**src/rtl/program_sequencer_pkg.sv**
```systemverilog
// program_sequencer_pkg: instruction encoding, opcode/fault enums and field accessors
package program_sequencer_pkg;
  typedef logic [31:0] instruction_t;
  typedef enum logic [3:0] {
    OP_NOP  = 4'd0,
    OP_JUMP = 4'd1,
    OP_UNL  = 4'd2,
    OP_CALL = 4'd3,
    OP_RET  = 4'd4,
    OP_HALT = 4'd5
  } opcode_t;
  typedef enum logic [1:0] {
    FAULT_NONE      = 2'd0,
    FAULT_OVERFLOW  = 2'd1,
    FAULT_UNDERFLOW = 2'd2
  } fault_code_t;
  function automatic opcode_t get_opcode(instruction_t i);
    return opcode_t'(i[31:28]);
  endfunction
  function automatic logic [15:0] get_jump_addr(instruction_t i);
    return i[15:0];
  endfunction
  function automatic logic signed [15:0] get_rel_branch_addr(instruction_t i);
    return $signed(i[15:0]);
  endfunction
endpackage

```
**src/rtl/program_sequencer_if.sv**
```systemverilog
// program_sequencer_if: instruction/control inputs and PC/stack/status outputs of the sequencer
interface program_sequencer_if
  import program_sequencer_pkg::*;
#(
  parameter int PC_W        = 16,
  parameter int STACK_DEPTH = 32
);
  instruction_t                   instruction;
  logic                           diverge_consensus;
  logic                           stall;
  logic                           resume;
  logic [PC_W-1:0]                program_counter;
  logic [PC_W-1:0]                next_program_counter;
  logic [$clog2(STACK_DEPTH):0]   stack_level;
  logic                           halted;
  logic                           fault;
  fault_code_t                    fault_code;
  modport master (
    output instruction, diverge_consensus, stall, resume,
    input  program_counter, next_program_counter, stack_level, halted, fault, fault_code
  );
  modport slave (
    input  instruction, diverge_consensus, stall, resume,
    output program_counter, next_program_counter, stack_level, halted, fault, fault_code
  );
endinterface

```
**src/rtl/program_sequencer_call_stack.sv**
```systemverilog
// call_stack: return-address storage and level counter; PROGRAM_SEQUENCER_STACK_CHECK_EN adds full/empty and a saturating-range level, otherwise the level wraps
module call_stack #(
  parameter int PC_W        = 16,
  parameter int STACK_DEPTH = 32
) (
  input  logic                         clk,
  input  logic                         rst_n,
  input  logic                         push,
  input  logic                         pop,
  input  logic [PC_W-1:0]              push_data,
  output logic [PC_W-1:0]              pop_data,
  output logic [$clog2(STACK_DEPTH):0] level
`ifdef PROGRAM_SEQUENCER_STACK_CHECK_EN
  ,
  output logic                         full,
  output logic                         empty
`endif
);
  localparam int IW = $clog2(STACK_DEPTH);
  localparam int LW = IW + 1;
  logic [PC_W-1:0] mem_q [STACK_DEPTH];
  logic [LW-1:0]   level_q, level_d;
  logic [IW-1:0]   top;
  assign top      = level_q[IW-1:0];
  assign pop_data = mem_q[top - IW'(1)];
  assign level    = level_q;
`ifdef PROGRAM_SEQUENCER_STACK_CHECK_EN
  assign full  = level_q == LW'(STACK_DEPTH);
  assign empty = level_q == '0;
`endif
  // Next level: count entries up on push, down on pop
  always_comb begin
`ifdef PROGRAM_SEQUENCER_STACK_CHECK_EN
    level_d = push ? level_q + LW'(1) : pop ? level_q - LW'(1) : level_q;
`else
    level_d = {1'b0, push ? top + IW'(1) : pop ? top - IW'(1) : top};
`endif
  end
  // Level register
  always_ff @(posedge clk or negedge rst_n) begin
    if (!rst_n) level_q <= '0;
    else        level_q <= level_d;
  end
  // Storage array, deliberately not reset
  always_ff @(posedge clk) begin
    if (push) mem_q[top] <= push_data;
  end
endmodule

```
**src/rtl/program_sequencer.sv**
```systemverilog
// program_sequencer: PC and call/return sequencing with stall, halt/resume; PROGRAM_SEQUENCER_STACK_CHECK_EN enables the sticky stack FAULT state
module program_sequencer
  import program_sequencer_pkg::*;
#(
  parameter int PC_W        = 16,
  parameter int STACK_DEPTH = 32,
  parameter int PC_INC      = 2
) (
  input logic               clk,
  input logic               rst_n,
  program_sequencer_if.slave bus
);
  localparam int LW = $clog2(STACK_DEPTH) + 1;
  typedef enum logic [1:0] {
    S_RUN,
    S_HALTED
`ifdef PROGRAM_SEQUENCER_STACK_CHECK_EN
    ,
    S_FAULT
`endif
  } seq_state_t;
  seq_state_t      state_q, state_d;
  logic [PC_W-1:0] pc_q, pc_d, pc_inc, pc_rel, pop_data;
  logic            halted_q;
  logic            push, pop;
  logic [LW-1:0]   level;
  opcode_t         op;
`ifdef PROGRAM_SEQUENCER_STACK_CHECK_EN
  logic            full, empty, fault_q;
  fault_code_t     fc_q, fc_d;
`endif
  assign op     = get_opcode(bus.instruction);
  assign pc_inc = pc_q + PC_W'(PC_INC);
  assign pc_rel = pc_q + PC_W'(get_rel_branch_addr(bus.instruction));
  call_stack #(.PC_W(PC_W), .STACK_DEPTH(STACK_DEPTH)) u_stack (
    .clk       (clk),
    .rst_n     (rst_n),
    .push      (push),
    .pop       (pop),
    .push_data (pc_inc),
    .pop_data  (pop_data),
    .level     (level)
`ifdef PROGRAM_SEQUENCER_STACK_CHECK_EN
    ,
    .full      (full),
    .empty     (empty)
`endif
  );
  // Resolve next PC, state and stack action; stall freezes everything
  always_comb begin
    pc_d    = pc_q;
    state_d = state_q;
    push    = 1'b0;
    pop     = 1'b0;
`ifdef PROGRAM_SEQUENCER_STACK_CHECK_EN
    fc_d    = fc_q;
`endif
    if (!bus.stall) begin
      case (state_q)
        S_RUN: begin
          case (op)
            OP_JUMP: pc_d = PC_W'(get_jump_addr(bus.instruction));
            OP_UNL:  pc_d = bus.diverge_consensus ? pc_rel : pc_inc;
            OP_CALL: begin
`ifdef PROGRAM_SEQUENCER_STACK_CHECK_EN
              if (full) begin
                state_d = S_FAULT;
                fc_d    = FAULT_OVERFLOW;
              end else begin
                pc_d = PC_W'(get_jump_addr(bus.instruction));
                push = 1'b1;
              end
`else
              pc_d = PC_W'(get_jump_addr(bus.instruction));
              push = 1'b1;
`endif
            end
            OP_RET: begin
`ifdef PROGRAM_SEQUENCER_STACK_CHECK_EN
              if (empty) begin
                state_d = S_FAULT;
                fc_d    = FAULT_UNDERFLOW;
              end else begin
                pc_d = pop_data;
                pop  = 1'b1;
              end
`else
              pc_d = pop_data;
              pop  = 1'b1;
`endif
            end
            OP_HALT: state_d = S_HALTED;
            default: pc_d = pc_inc;
          endcase
        end
        S_HALTED: begin
          pc_d    = bus.resume ? pc_inc : pc_q;
          state_d = bus.resume ? S_RUN : S_HALTED;
        end
        default: ;
      endcase
    end
  end
  // The HALT instruction advertises its return address while the PC itself holds
  assign bus.next_program_counter = (!bus.stall && state_q == S_RUN && op == OP_HALT) ? pc_inc : pc_d;
  // State machine with registered PC and status outputs
  always_ff @(posedge clk or negedge rst_n) begin
    if (!rst_n) begin
      state_q  <= S_RUN;
      pc_q     <= '0;
      halted_q <= 1'b0;
`ifdef PROGRAM_SEQUENCER_STACK_CHECK_EN
      fault_q  <= 1'b0;
      fc_q     <= FAULT_NONE;
`endif
    end else begin
      state_q  <= state_d;
      pc_q     <= pc_d;
      halted_q <= state_d == S_HALTED;
`ifdef PROGRAM_SEQUENCER_STACK_CHECK_EN
      fault_q  <= state_d == S_FAULT;
      fc_q     <= fc_d;
`endif
    end
  end
  assign bus.program_counter = pc_q;
  assign bus.stack_level     = level;
  assign bus.halted          = halted_q;
`ifdef PROGRAM_SEQUENCER_STACK_CHECK_EN
  assign bus.fault           = fault_q;
  assign bus.fault_code      = fc_q;
`else
  assign bus.fault           = 1'b0;
  assign bus.fault_code      = FAULT_NONE;
`endif
endmodule

```
**src/flat_wrapper.sv**
```systemverilog
// flat-port wrapper written by rule: the top's interface ports become plain ports
module program_sequencer_flat import program_sequencer_pkg::*;
#(
  parameter int PC_W        = 16,
  parameter int STACK_DEPTH = 32,
  parameter int PC_INC      = 2
)
  (clk, rst_n, bus_instruction, bus_diverge_consensus, bus_stall, bus_resume, bus_program_counter, bus_next_program_counter, bus_stack_level, bus_halted, bus_fault, bus_fault_code);
  program_sequencer_if #(.PC_W(PC_W), .STACK_DEPTH(STACK_DEPTH)) bus_i ();
  input logic clk;
  input logic rst_n;
  input wire logic [$bits(bus_i.instruction)-1:0] bus_instruction;
  input wire logic [$bits(bus_i.diverge_consensus)-1:0] bus_diverge_consensus;
  input wire logic [$bits(bus_i.stall)-1:0] bus_stall;
  input wire logic [$bits(bus_i.resume)-1:0] bus_resume;
  output wire logic [$bits(bus_i.program_counter)-1:0] bus_program_counter;
  output wire logic [$bits(bus_i.next_program_counter)-1:0] bus_next_program_counter;
  output wire logic [$bits(bus_i.stack_level)-1:0] bus_stack_level;
  output wire logic [$bits(bus_i.halted)-1:0] bus_halted;
  output wire logic [$bits(bus_i.fault)-1:0] bus_fault;
  output wire logic [$bits(bus_i.fault_code)-1:0] bus_fault_code;
  assign bus_i.instruction = bus_instruction;
  assign bus_i.diverge_consensus = bus_diverge_consensus;
  assign bus_i.stall = bus_stall;
  assign bus_i.resume = bus_resume;
  assign bus_program_counter = bus_i.program_counter;
  assign bus_next_program_counter = bus_i.next_program_counter;
  assign bus_stack_level = bus_i.stack_level;
  assign bus_halted = bus_i.halted;
  assign bus_fault = bus_i.fault;
  assign bus_fault_code = bus_i.fault_code;
  program_sequencer #(.PC_W(PC_W), .STACK_DEPTH(STACK_DEPTH), .PC_INC(PC_INC)) u_core (.clk(clk), .rst_n(rst_n), .bus(bus_i));
endmodule
```
**config.mk**
```make
export PLATFORM = ihp-sg13g2
export DESIGN_NAME = program_sequencer_flat
export DESIGN_NICKNAME = d
export VERILOG_FILES = /design/src/rtl/program_sequencer_pkg.sv /design/src/rtl/program_sequencer_if.sv /design/src/rtl/program_sequencer_call_stack.sv /design/src/rtl/program_sequencer.sv /design/src/flat_wrapper.sv
export SDC_FILE = /design/constraint.sdc
export NUM_CORES = 1
export LEC_CHECK = 0
export BUFFER_PORTS_ARGS = -buffer_cell sg13g2_buf_2
export CORE_MARGIN = 20
export CORE_UTILIZATION = 56
export DETAILED_ROUTE_END_ITERATION = 10
export PLACE_DENSITY = 0.84
export SETUP_SLACK_MARGIN = 0.4
export SLEW_MARGIN = 10
export SYNTH_ARGS = -nofsm -noshare
export SYNTH_HDL_FRONTEND = slang
export SYNTH_SLANG_ARGS = --single-unit
```
**constraint.sdc**
```tcl
create_clock -name clk -period 1.8 [get_ports clk]
set_input_delay 0.27 -clock clk [delete_from_list [all_inputs] [get_ports clk]]
set_output_delay 0.27 -clock clk [all_outputs]
set_load 0.005 [all_outputs]
```
==> flow_summary.toml, run 1 <==
[final_layout]
antenna_cells = 0
layout.nets = 3642
fin_area_um2 = 67200
drive_above_1_share_pct = 26.2
syn_to_final_growth_pct = 38.1
fillers = 2372

[clocking]
clock-sinks = 534
clockBufferDepth = 3
path_clk_slew_ns = 0.03
numCtsBuffers = 84
cts-root-buf = "buf_16"
cts_tree = "built"
htree_levels = 4
insertion_delay_ns = 0.33

[grt]
grt_pass1_vias = 25700
antenna_found_initial = 1
grt_pass1_wl_um = 223000
grt_max_degree = 17
grt_usage_pct = 17.7
gr-total-overflow = 0

[critical_path]
timing.rr.start = "u_core.u_stack.level[1]$_DFFE_PN0P_"
worstSetupPathType = "flip-flop to flip-flop"
critPathCaptureType = "flip-flop"
cp_max_fo = 6
cp_data_required_time_ns = 2.02
rrSetupSlack_ns = -0.99
cp-start-kind = "flip-flop"
critPathArrivalTime_ns = 3.01
reg2reg_to = "u_core.bus.program_counter[2]$_DFF_PN0_"
reg2regPathDepth = 23

[yosys]
syn_inst = 2521
synth_seq_cells = 534
mappedNetlistArea_um2 = 48600
yosysSeqAreaShare_pct = 53.8
ys_types = 38
synth_warnings = 1
syn_area_per_cell_um2 = 19.3

[pwr]
p_per_area_nw_per_um2 = 759
p_switching_w = 0.0139
p_comb_share_pct = 37.9
seq_power_share_pct = 38.5
peakVddDrop_mv = 15.5
p_clk_share_pct = 23.7
leakage_nw = 1940
p_int_w = 0.0371
p_sw_share_pct = 27.2

[floorplanning]
core_area_um2 = 85600
fp.dieW_um = 335
die_area_um2 = 112000
n_tap_cell = 0
initial_core_util_pct = 56.8
io_pins = 79
dieHeight_um = 335
rows = 77

[timing]
finalCritPeriodShare_pct = 155
setup_tns_ns = -47.78
fin_ws_ns = -0.990
setup_viol = 197
fin_crit_ns = 2.79
rsz0062_at_grt = "yes"
hold_violations = 0
finalClockSkew_ns = 0.0126
slew_violations = 0
fmax_mhz = 358
tightestPinTransition_ns = 0.397
max-slew-margin-rel_pct = 84.2
drv_fanout = 1

[drt]
drc = 0
drt_wl_total_um = 181000
post_drt_wl_per_cell_um = 50.1
ant_nets = 0
vias_per_cell = 8.13
drt-initial-drc-count = 4546
vias = 29400
first_pass_iters = 5

[outcome]
violations = "max-fanout violations, negative setup slack"
status = "finished with violations"

[placement]
dpl_cell_area_um2 = 56800
portBuffers = 62
gp_congestion = 0.518
dp_hpwl_um = 85400
dp_slack_ns = -0.296

[job]
cap_viol_max_count = 0

[worst_hold_path]
holdCritPathClass = "input pin to async pin"
[layout by cell type, fill, tap and decap left out, drive strengths merged, types with 21 or more instances in the layout]
cell type and n:
tiehi 512, nor3 21, inv 21, mux2 66, buf 900, nand2 389
o21ai 366, mux4 152, a21oi 214, nor2 230, a22oi 21, nand3 24
a221oi 29, dfrbpq 534, xnor2 32
[power by group through the flow]
stage | combinational [W] | clock, W | sequential [W]
floorplan | 0.00974 | 0 | 0.0191
global placement | 0.0127 | 0 | 0.0194
detailed placement | 0.0131 | 0 | 0.0195
CTS | 0.0158 | 0.0116 | 0.0194
global route | 0.0195 | 0.0123 | 0.0197
finish | 0.0193 | 0.0121 | 0.0196
[synth_stat cells, drive strengths merged]
cell	number	area [µm²]
dfrbpq	534	26200
nand2	389	2830
o21ai	366	3320
buf	319	2870
nor2	230	1680
a21oi	214	1950
mux4	152	5790
mux2	66	1200
xnor2	32	464
a221oi	29	421
nand3	24	218
a22oi	21	228
nor3	21	212
inv	20	109
and2	14	127
nand2b	12	109
nor4	12	163
or2	11	99.8
xor2	11	160
nand4	10	109
a21o	8	102
and3	7	88.9
and4	5	72.6
nor2b	5	45.4
or3	5	63.5
nand3b	1	12.7
or4	1	14.5
tiehi	1	7.26
tielo	1	7.26
[metal layers]
| layer | up-vias | share of wire (%) | routed length [µm] | GRT usage (%) |
|---|---|---|---|---|
| Metal1 | 11100 | - | - | - |
| Metal3 | 4009 | 35 | 62600 | 22.1 |
| Metal4 | 270 | 23 | 41300 | 5.97 |
| Metal2 | 14100 | 42 | 75700 | 45.6 |
| Metal5 | - | 0.86 | 1560 | 0.0579 |
[how the worst max path moves through the flow]
stage | from | endpoint | depth (start not counted)
2_1_floorplan | bus_instruction[1] | bus_next_program_counter[10] | 10
3_3_place_gp | u_core.u_stack.level[1]$_DFFE_PN0P_ | bus_next_program_counter[4] | 12
3_5_place_dp | u_core.u_stack.level[1]$_DFFE_PN0P_ | bus_next_program_counter[9] | 12
4_1_cts | u_core.u_stack.level[1]$_DFFE_PN0P_ | bus_next_program_counter[9] | 12
5_1_grt | u_core.u_stack.level[1]$_DFFE_PN0P_ | bus_next_program_counter[3] | 16
6_report | u_core.u_stack.level[1]$_DFFE_PN0P_ | u_core.bus.program_counter[2]$_DFF_PN0_ | 23
[through the flow]
stage / std cells / util [%] / total power [W] / hold slack, ns
final: 3617 / 78.4 / 0.0510 / 0.159
after global routing: 3617 / 78.4 / 0.0515 / 0.0910
after CTS: 3554 / 76.2 / 0.0467 / 0.111
after detailed placement: 3332 / 66.3 / 0.0325 / 0.275
after global placement: 3332 / 66.3 / 0.0321 / 0.271
after floorplan: 3035 / - / 0.0288 / 0.262
[what timing repair did]
action	in CTS	in global routing
setup buffers	124	63
pin swaps	118	78
gates resized for setup	376	196
hold buffers	0	0
endpoints found under the setup margin	540	544
[registers in the layout (all words and copies together), names as in the netlist]
register,flops
u_core.u_stack.level,5
u_core.bus.program_counter,16
u_core.u_stack.mem_q,512
u_core.state_q,1
[final cells by class]
class	count	area [µm²]	share of cell area (%)
clock inverter	1	7.26	0.0108
multi-input combinational	1646	21000	31.2
timing repair buffer	803	11800	17.5
tie	516	3740	5.58
sequential	534	26200	39.0
clock buffer	97	4400	6.55
inverter	20	109	0.162
[critical path, stage by stage (launching register included)]
cell      delay (ns)
dfrbpq_2        0.21
buf_8           0.11
nor2_2          0.10
xnor2_1         0.22
buf_8           0.16
buf_16          0.08
mux4_1          0.18
mux2_2          0.17
nand2_2         0.08
a221oi_1        0.24
buf_1           0.14
buf_2           0.09
buf_2           0.08
buf_2           0.08
buf_2           0.07
buf_2           0.07
buf_1           0.07
buf_1           0.07
buf_1           0.07
buf_1           0.07
buf_1           0.07
buf_1           0.07
buf_2           0.08
buf_2           0.08
[kinds of logic after synthesis]
family,synth area share (%)
xor gates and xnor gates,1.28
and+or+nand+nor,12.0
other,0.0298
buffers and inverters,6.13
muxes,14.4
AOI/OAI and AO/OA,12.4
DFF,53.8
(Power assumes the default switching activity.)
==> inputs of run 2 (changes only) <==
CORE_MARGIN = not set   (was 20)
==> run 2 against run 1 <==
  * The flow still finishes with violations (max-fanout violations, negative setup slack)
  * Clock power is essentially flat
  * Sequential power is essentially flat
  * Clock skew grew 0.0094 ns
  * Sequential cell count is the same
  * Die area shrank 3.0%
  * Non-clock buffer count grew 40
  * Clock-buffer cell count is the same
  * Critical endpoint is now bus_next_program_counter[12]
  * Highest routed layer unchanged
==> flow_summary.toml, run 2 (synthesis results as in run 1) <==
[placement]
dp_slack_ns = -0.262
portBuffers = 62
dp_hpwl_um = 83000
dpl_cell_area_um2 = 56700
dp.cells = 3325
gp_congestion = 0.535

[drt]
vias_per_cell = 8.00
ant_nets = 0
post_drt_wl_per_cell_um = 48.8
drt-initial-drc-count = 4262
metal4_length_um = 39600
wl_metal3_um = 62600
drt_wl_total_um = 178000
vias = 29300
first_pass_iters = 5
metal2_length_um = 75200
drc = 0

[critical_path]
critPathArrivalTime_ns = 2.39
timing.rr.start = "u_core.u_stack.level[0]$_DFFE_PN0P_"
rrSetupSlack_ns = -0.86
reg2reg_to = "u_core.bus.program_counter[14]$_DFF_PN0_"
crit_path_max_incr_delay_ns = 0.27
reg2regPathDepth = 23
critPathCaptureType = "primary output"
worstSetupPathType = "flip-flop to primary output"
cp_max_fo = 6
cp-start-kind = "flip-flop"
cp_data_required_time_ns = 1.53
path_cells = "buf_8, buf_1, or3_1, xnor2_1, buf_8, buf_16, a22oi_1, a221oi_1, or3_1, nand3_1, o21ai_1, a22oi_1, buf_2"
worst_path_max_delay_cell = "a221oi_1"

[grt]
grt_usage_pct = 16.4
gr-total-overflow = 0
grt_pass1_vias = 24600
grt_max_degree = 17
grt_pass1_wl_um = 202000
antenna_found_initial = 0

[timing]
setup_viol = 188
fin_crit_ns = 2.66
slew_violations = 0
fin_ws_ns = -0.860
rsz0062_at_grt = "yes"
max-slew-margin-rel_pct = 85.1
tightestPinTransition_ns = 0.374
hold_slack_ns = 0.229
finalCritPeriodShare_pct = 148
hold_violations = 0
fmax_mhz = 376
finalClockSkew_ns = 0.0221
drv_fanout = 1

[final_layout]
fin_area_um2 = 67300
drive_above_1_share_pct = 26.0
largest_reg_flops = 512
syn_to_final_growth_pct = 38.5
finalNonFillerCells = 3657
multi_input_area_um2 = 21000
final_cell_mix = "dfrbpq_1, tiehi, buf_1, o21ai_1, nand2_2"
final_common_cell = "dfrbpq_1"
fillers = 2286
layout.nets = 3682
antenna_cells = 0
area.sequential_um2 = 26200
largest-register = "u_core.u_stack.mem_q"

[floorplanning]
io_pins = 79
fp.dieW_um = 330
core_area_um2 = 85600
initial_core_util_pct = 56.8
die_area_um2 = 109000
rows = 77
dieHeight_um = 330
n_tap_cell = 0

[clocking]
clock-sinks = 534
insertion_delay_ns = 0.35
numCtsBuffers = 84
cts_tree = "built"
htree_levels = 4
ctsHoldBuffers = 0
clockBufferDepth = 3
path_clk_slew_ns = 0.03
cts-root-buf = "buf_16"

[worst_hold_path]
min_path_cells = 3
worstHoldStart = "bus_stall"
holdCritPathClass = "input pin to flip-flop"
min_to = "u_core.bus.program_counter[2]$_DFF_PN0_"

[outcome]
violations = "max-fanout violations, negative setup slack"
status = "finished with violations"

[job]
cap_viol_max_count = 0

[pwr]
leakage_nw = 1940
peakVddDrop_mv = 29.5
p_per_area_nw_per_um2 = 741
finalPower_w = 0.0499
-- run 2: changes by cell type in the layout (fill, tap and decap cells not counted), moves of 3 or more --
cell / before / now
buf_1: 343 / 383
nor2_1: 170 / 163
nor2_2: 60 / 67
buf_4: 58 / 64
a21oi_1: 130 / 133
a21oi_2: 84 / 81
buf_16: 177 / 174
buf_8: 129 / 126
-- run 2: worst max path at each step --
| stage | depth (start not counted) | endpoint | from | slack [ns] |
|---|---|---|---|---|
| after global placement | 11 | bus_next_program_counter[14] | u_core.u_stack.level[1]$_DFFE_PN0P_ | -0.22 |
| after floorplan | 10 | bus_next_program_counter[10] | bus_instruction[1] | 0.1 |
| final | 13 | bus_next_program_counter[12] | u_core.u_stack.level[0]$_DFFE_PN0P_ | -0.86 |
| after detailed placement | 11 | bus_next_program_counter[11] | bus_instruction[8] | -0.26 |
| after global routing | 16 | bus_next_program_counter[7] | u_core.u_stack.level[0]$_DFFE_PN0P_ | -0.97 |
| after CTS | 11 | bus_next_program_counter[8] | u_core.u_stack.level[1]$_DFFE_PN0P_ | -0.58 |
-- run 2: worst max-delay path, delay by kind of cell (launching register included) --
kind	cells	cell delay [ns]
compound gates	4	0.66
xor+xnor	1	0.13
buf+inv	5	0.54
flops	1	0.22
simple gates	3	0.50
-- run 2: final cells by class --
class / count / share of cell area (%)
tie cells: 516 / 5.56
clock inverters: 1 / 0.0108
multi-input cells: 1646 / 31.1
clock buffers: 97 / 6.53
flip-flops and latches: 534 / 38.9
repair buffers: 843 / 17.7
inverters: 20 / 0.162
-- run 2: layer usage --
metal   vias up  track usage (%)  share of wire, %
Metal1    11100                -                 -
Metal2    14000             41.8                42
Metal3     3884             21.1                35
Metal4      216             4.95                22
Metal5        -           0.0572              0.60
-- run 2: where the power goes --
part,switching [W],total [W],internal (W)
Combinational,0.00818,0.0180,0.00987
Clock,0.00436,0.0122,0.00783
Sequential,0.00109,0.0196,0.0185
-- run 2: through the flow --
step                utilization [%]  setup TNS, ns
floorplan                         -              0
global placement               66.2          -4.86
detailed placement             66.2         -10.24
CTS                            73.7         -10.03
global route                   78.6         -43.75
finish                         78.6         -32.38
-- run 2: what timing repair did --
action	in CTS	in global routing
setup buffers	80	154
pin swaps	85	130
resized for setup	220	359
endpoints found under the setup margin	544	544
cloned	0	0
==> inputs of run 3 (changes only) <==
CORE_UTILIZATION = 38   (was 56)
PLACE_DENSITY = 0.62   (was 0.84)
SKIP_CTS_REPAIR_TIMING = 1   (was not set)
clock period = 2.1 ns   (was 1.8 ns; I/O delays follow)
==> run 3 against run 2 <==
  * The run still ends with max-fanout violations, negative setup slack unresolved
  * Final cell count shrank 6.4%
  * First-iteration DRC count down 75%
  * Routed wire length fell by 43%
  * Core utilization is 31 points lower
  * Critical path type unchanged
  * Via count decreased by 29%
  * Sequential share of layout area increased by 4.2 points
  * Clock-buffer cell count unchanged
==> flow_summary.toml, run 3 (synthesis results as in run 1) <==
[drt]
drc = 0
drt_wl_total_um = 102000
drt-initial-drc-count = 1075
vias = 20800
post_drt_wl_per_cell_um = 29.9
vias_per_cell = 6.07
ant_nets = 0
first_pass_iters = 4

[floorplanning]
rows = 94
initial_core_util_pct = 38.3
dieHeight_um = 393
core_area_um2 = 127000
n_tap_cell = 0
die_area_um2 = 154000
fp.dieW_um = 393
io_pins = 79

[grt]
grt_pass1_wl_um = 152000
grt_usage_pct = 8.43
antenna_found_initial = 1
grt_max_degree = 17
gr-total-overflow = 0
grt_pass1_vias = 20900

[job]
cap_viol_max_count = 0

[critical_path]
crit_start = "u_core.u_stack.level[1]$_DFFE_PN0P_"
worstSetupPathType = "flip-flop to primary output"
cp_max_fo = 8
cp-start-kind = "flip-flop"
critPathCaptureType = "primary output"
cp_data_required_time_ns = 1.78
critPathArrivalTime_ns = 2.13
rrSetupSlack_ns = 0.24
timing.rr.start = "u_core.u_stack.level[0]$_DFFE_PN0P_"

[pwr]
peakVddDrop_mv = 8.79
leakage_nw = 4550
p_per_area_nw_per_um2 = 627

[worst_hold_path]
holdCritPathClass = "input pin to flip-flop"
worstHoldStart = "bus_stall"

[placement]
portBuffers = 62
gp_congestion = 0.487
dp_hpwl_um = 77800

[timing]
slew_violations = 0
rsz0062_at_grt = "yes"
finalClockSkew_ns = 0.00886
tightestPinTransition_ns = 0.360
setup_viol = 16
setup_tns_ns = -4.50
max-slew-margin-rel_pct = 85.7
hold_violations = 0
drv_fanout = 1
fmax_mhz = 409
hold_slack_ns = 0.202
finalCritPeriodShare_pct = 117
fin_ws_ns = -0.347
fin_crit_ns = 2.45

[final_layout]
largest-register = "u_core.u_stack.mem_q"
multi_input_area_um2 = 19700
layout.nets = 3448
syn_to_final_growth_pct = 24.9
antenna_cells = 0
drive_above_1_share_pct = 14.1
area.sequential_um2 = 26200
fillers = 7108
largest_reg_flops = 512
final_common_cell = "dfrbpq_1"
final_cell_mix = "dfrbpq_1, tiehi, nand2_1, o21ai_1, buf_1"

[clocking]
cts-root-buf = "buf_16"
clockBufferDepth = 3
path_clk_slew_ns = 0.03
htree_levels = 4
insertion_delay_ns = 0.33
numCtsBuffers = 84
clock-sinks = 534
cts_tree = "built"

[outcome]
status = "finished with violations"
violations = "max-fanout violations, negative setup slack"
-- run 3: final cells by class --
| cell class | count | area share (%) |
|---|---|---|
| timing repair buffer | 609 | 11.0 |
| sequential | 534 | 43.1 |
| inverter | 20 | 0.179 |
| tie | 516 | 6.16 |
| clock buffer | 97 | 7.24 |
| multi-input combinational | 1646 | 32.4 |
| clock inverter | 1 | 0.0119 |
-- run 3: power breakdown --
group / switching (W) / total (W) / internal (W)
clock network: 0.00321 / 0.00991 / 0.00670
logic: 0.00502 / 0.0117 / 0.00668
registers: 0.000569 / 0.0165 / 0.0159
total: 0.00879 / 0.0381 / 0.0293
-- run 3: stage by stage --
| step | setup slack [ns] | cells | total power, W | util, % | cell area, µm² |
|---|---|---|---|---|---|
| 2_1_floorplan | 0.308 | 3035 | 0.0243 | - | 52900 |
| 4_1_cts | -0.498 | 3345 | 0.0368 | 46.4 | 58900 |
| 6_report | -0.347 | 3423 | 0.0381 | 47.9 | 60700 |
| 5_1_grt | -0.511 | 3423 | 0.0393 | 47.9 | 60700 |
| 3_3_place_gp | -0.0900 | 3247 | 0.0268 | 42.9 | 54500 |
| 3_5_place_dp | -0.0928 | 3247 | 0.0269 | 42.9 | 54500 |
-- run 3: path summary, 6_finish.rpt --
| check | end | cells after the start |
|---|---|---|
| max in group asynchronous | u_core.u_stack.level[2]$_DFFE_PN0P_ | 3 |
| setup / recovery | bus_next_program_counter[5] | 12 |
| hold / removal | u_core.bus.program_counter[6]$_DFF_PN0_ | 3 |
| setup reg to reg | u_core.bus.program_counter[12]$_DFF_PN0_ | 13 |
| min in group asynchronous | u_core.bus.program_counter[6]$_DFF_PN0_ | 1 |
| hold reg to reg | u_core.u_stack.mem_q[1][8]$_DFFE_PP_ | 2 |
-- run 3: worst max-delay path, cell delays in order (launching register included) --
cell and delay (ns):
dfrbpq_2 0.19, buf_8 0.09, nor4_2 0.15, xnor2_1 0.20
buf_2 0.13, buf_8 0.08, buf_8 0.07, mux4_1 0.13
mux2_2 0.19, a221oi_1 0.16, a221oi_1 0.12, a21o_1 0.17
buf_2 0.09
-- run 3: per-layer routing --
metal,wire length (µm),vias up,global-route usage (%)
Metal4,3090,8,0.0272
Metal3,46800,453,14.2
Metal1,-,10600,-
Metal5,92,-,0
Metal2,52500,9670,20.0
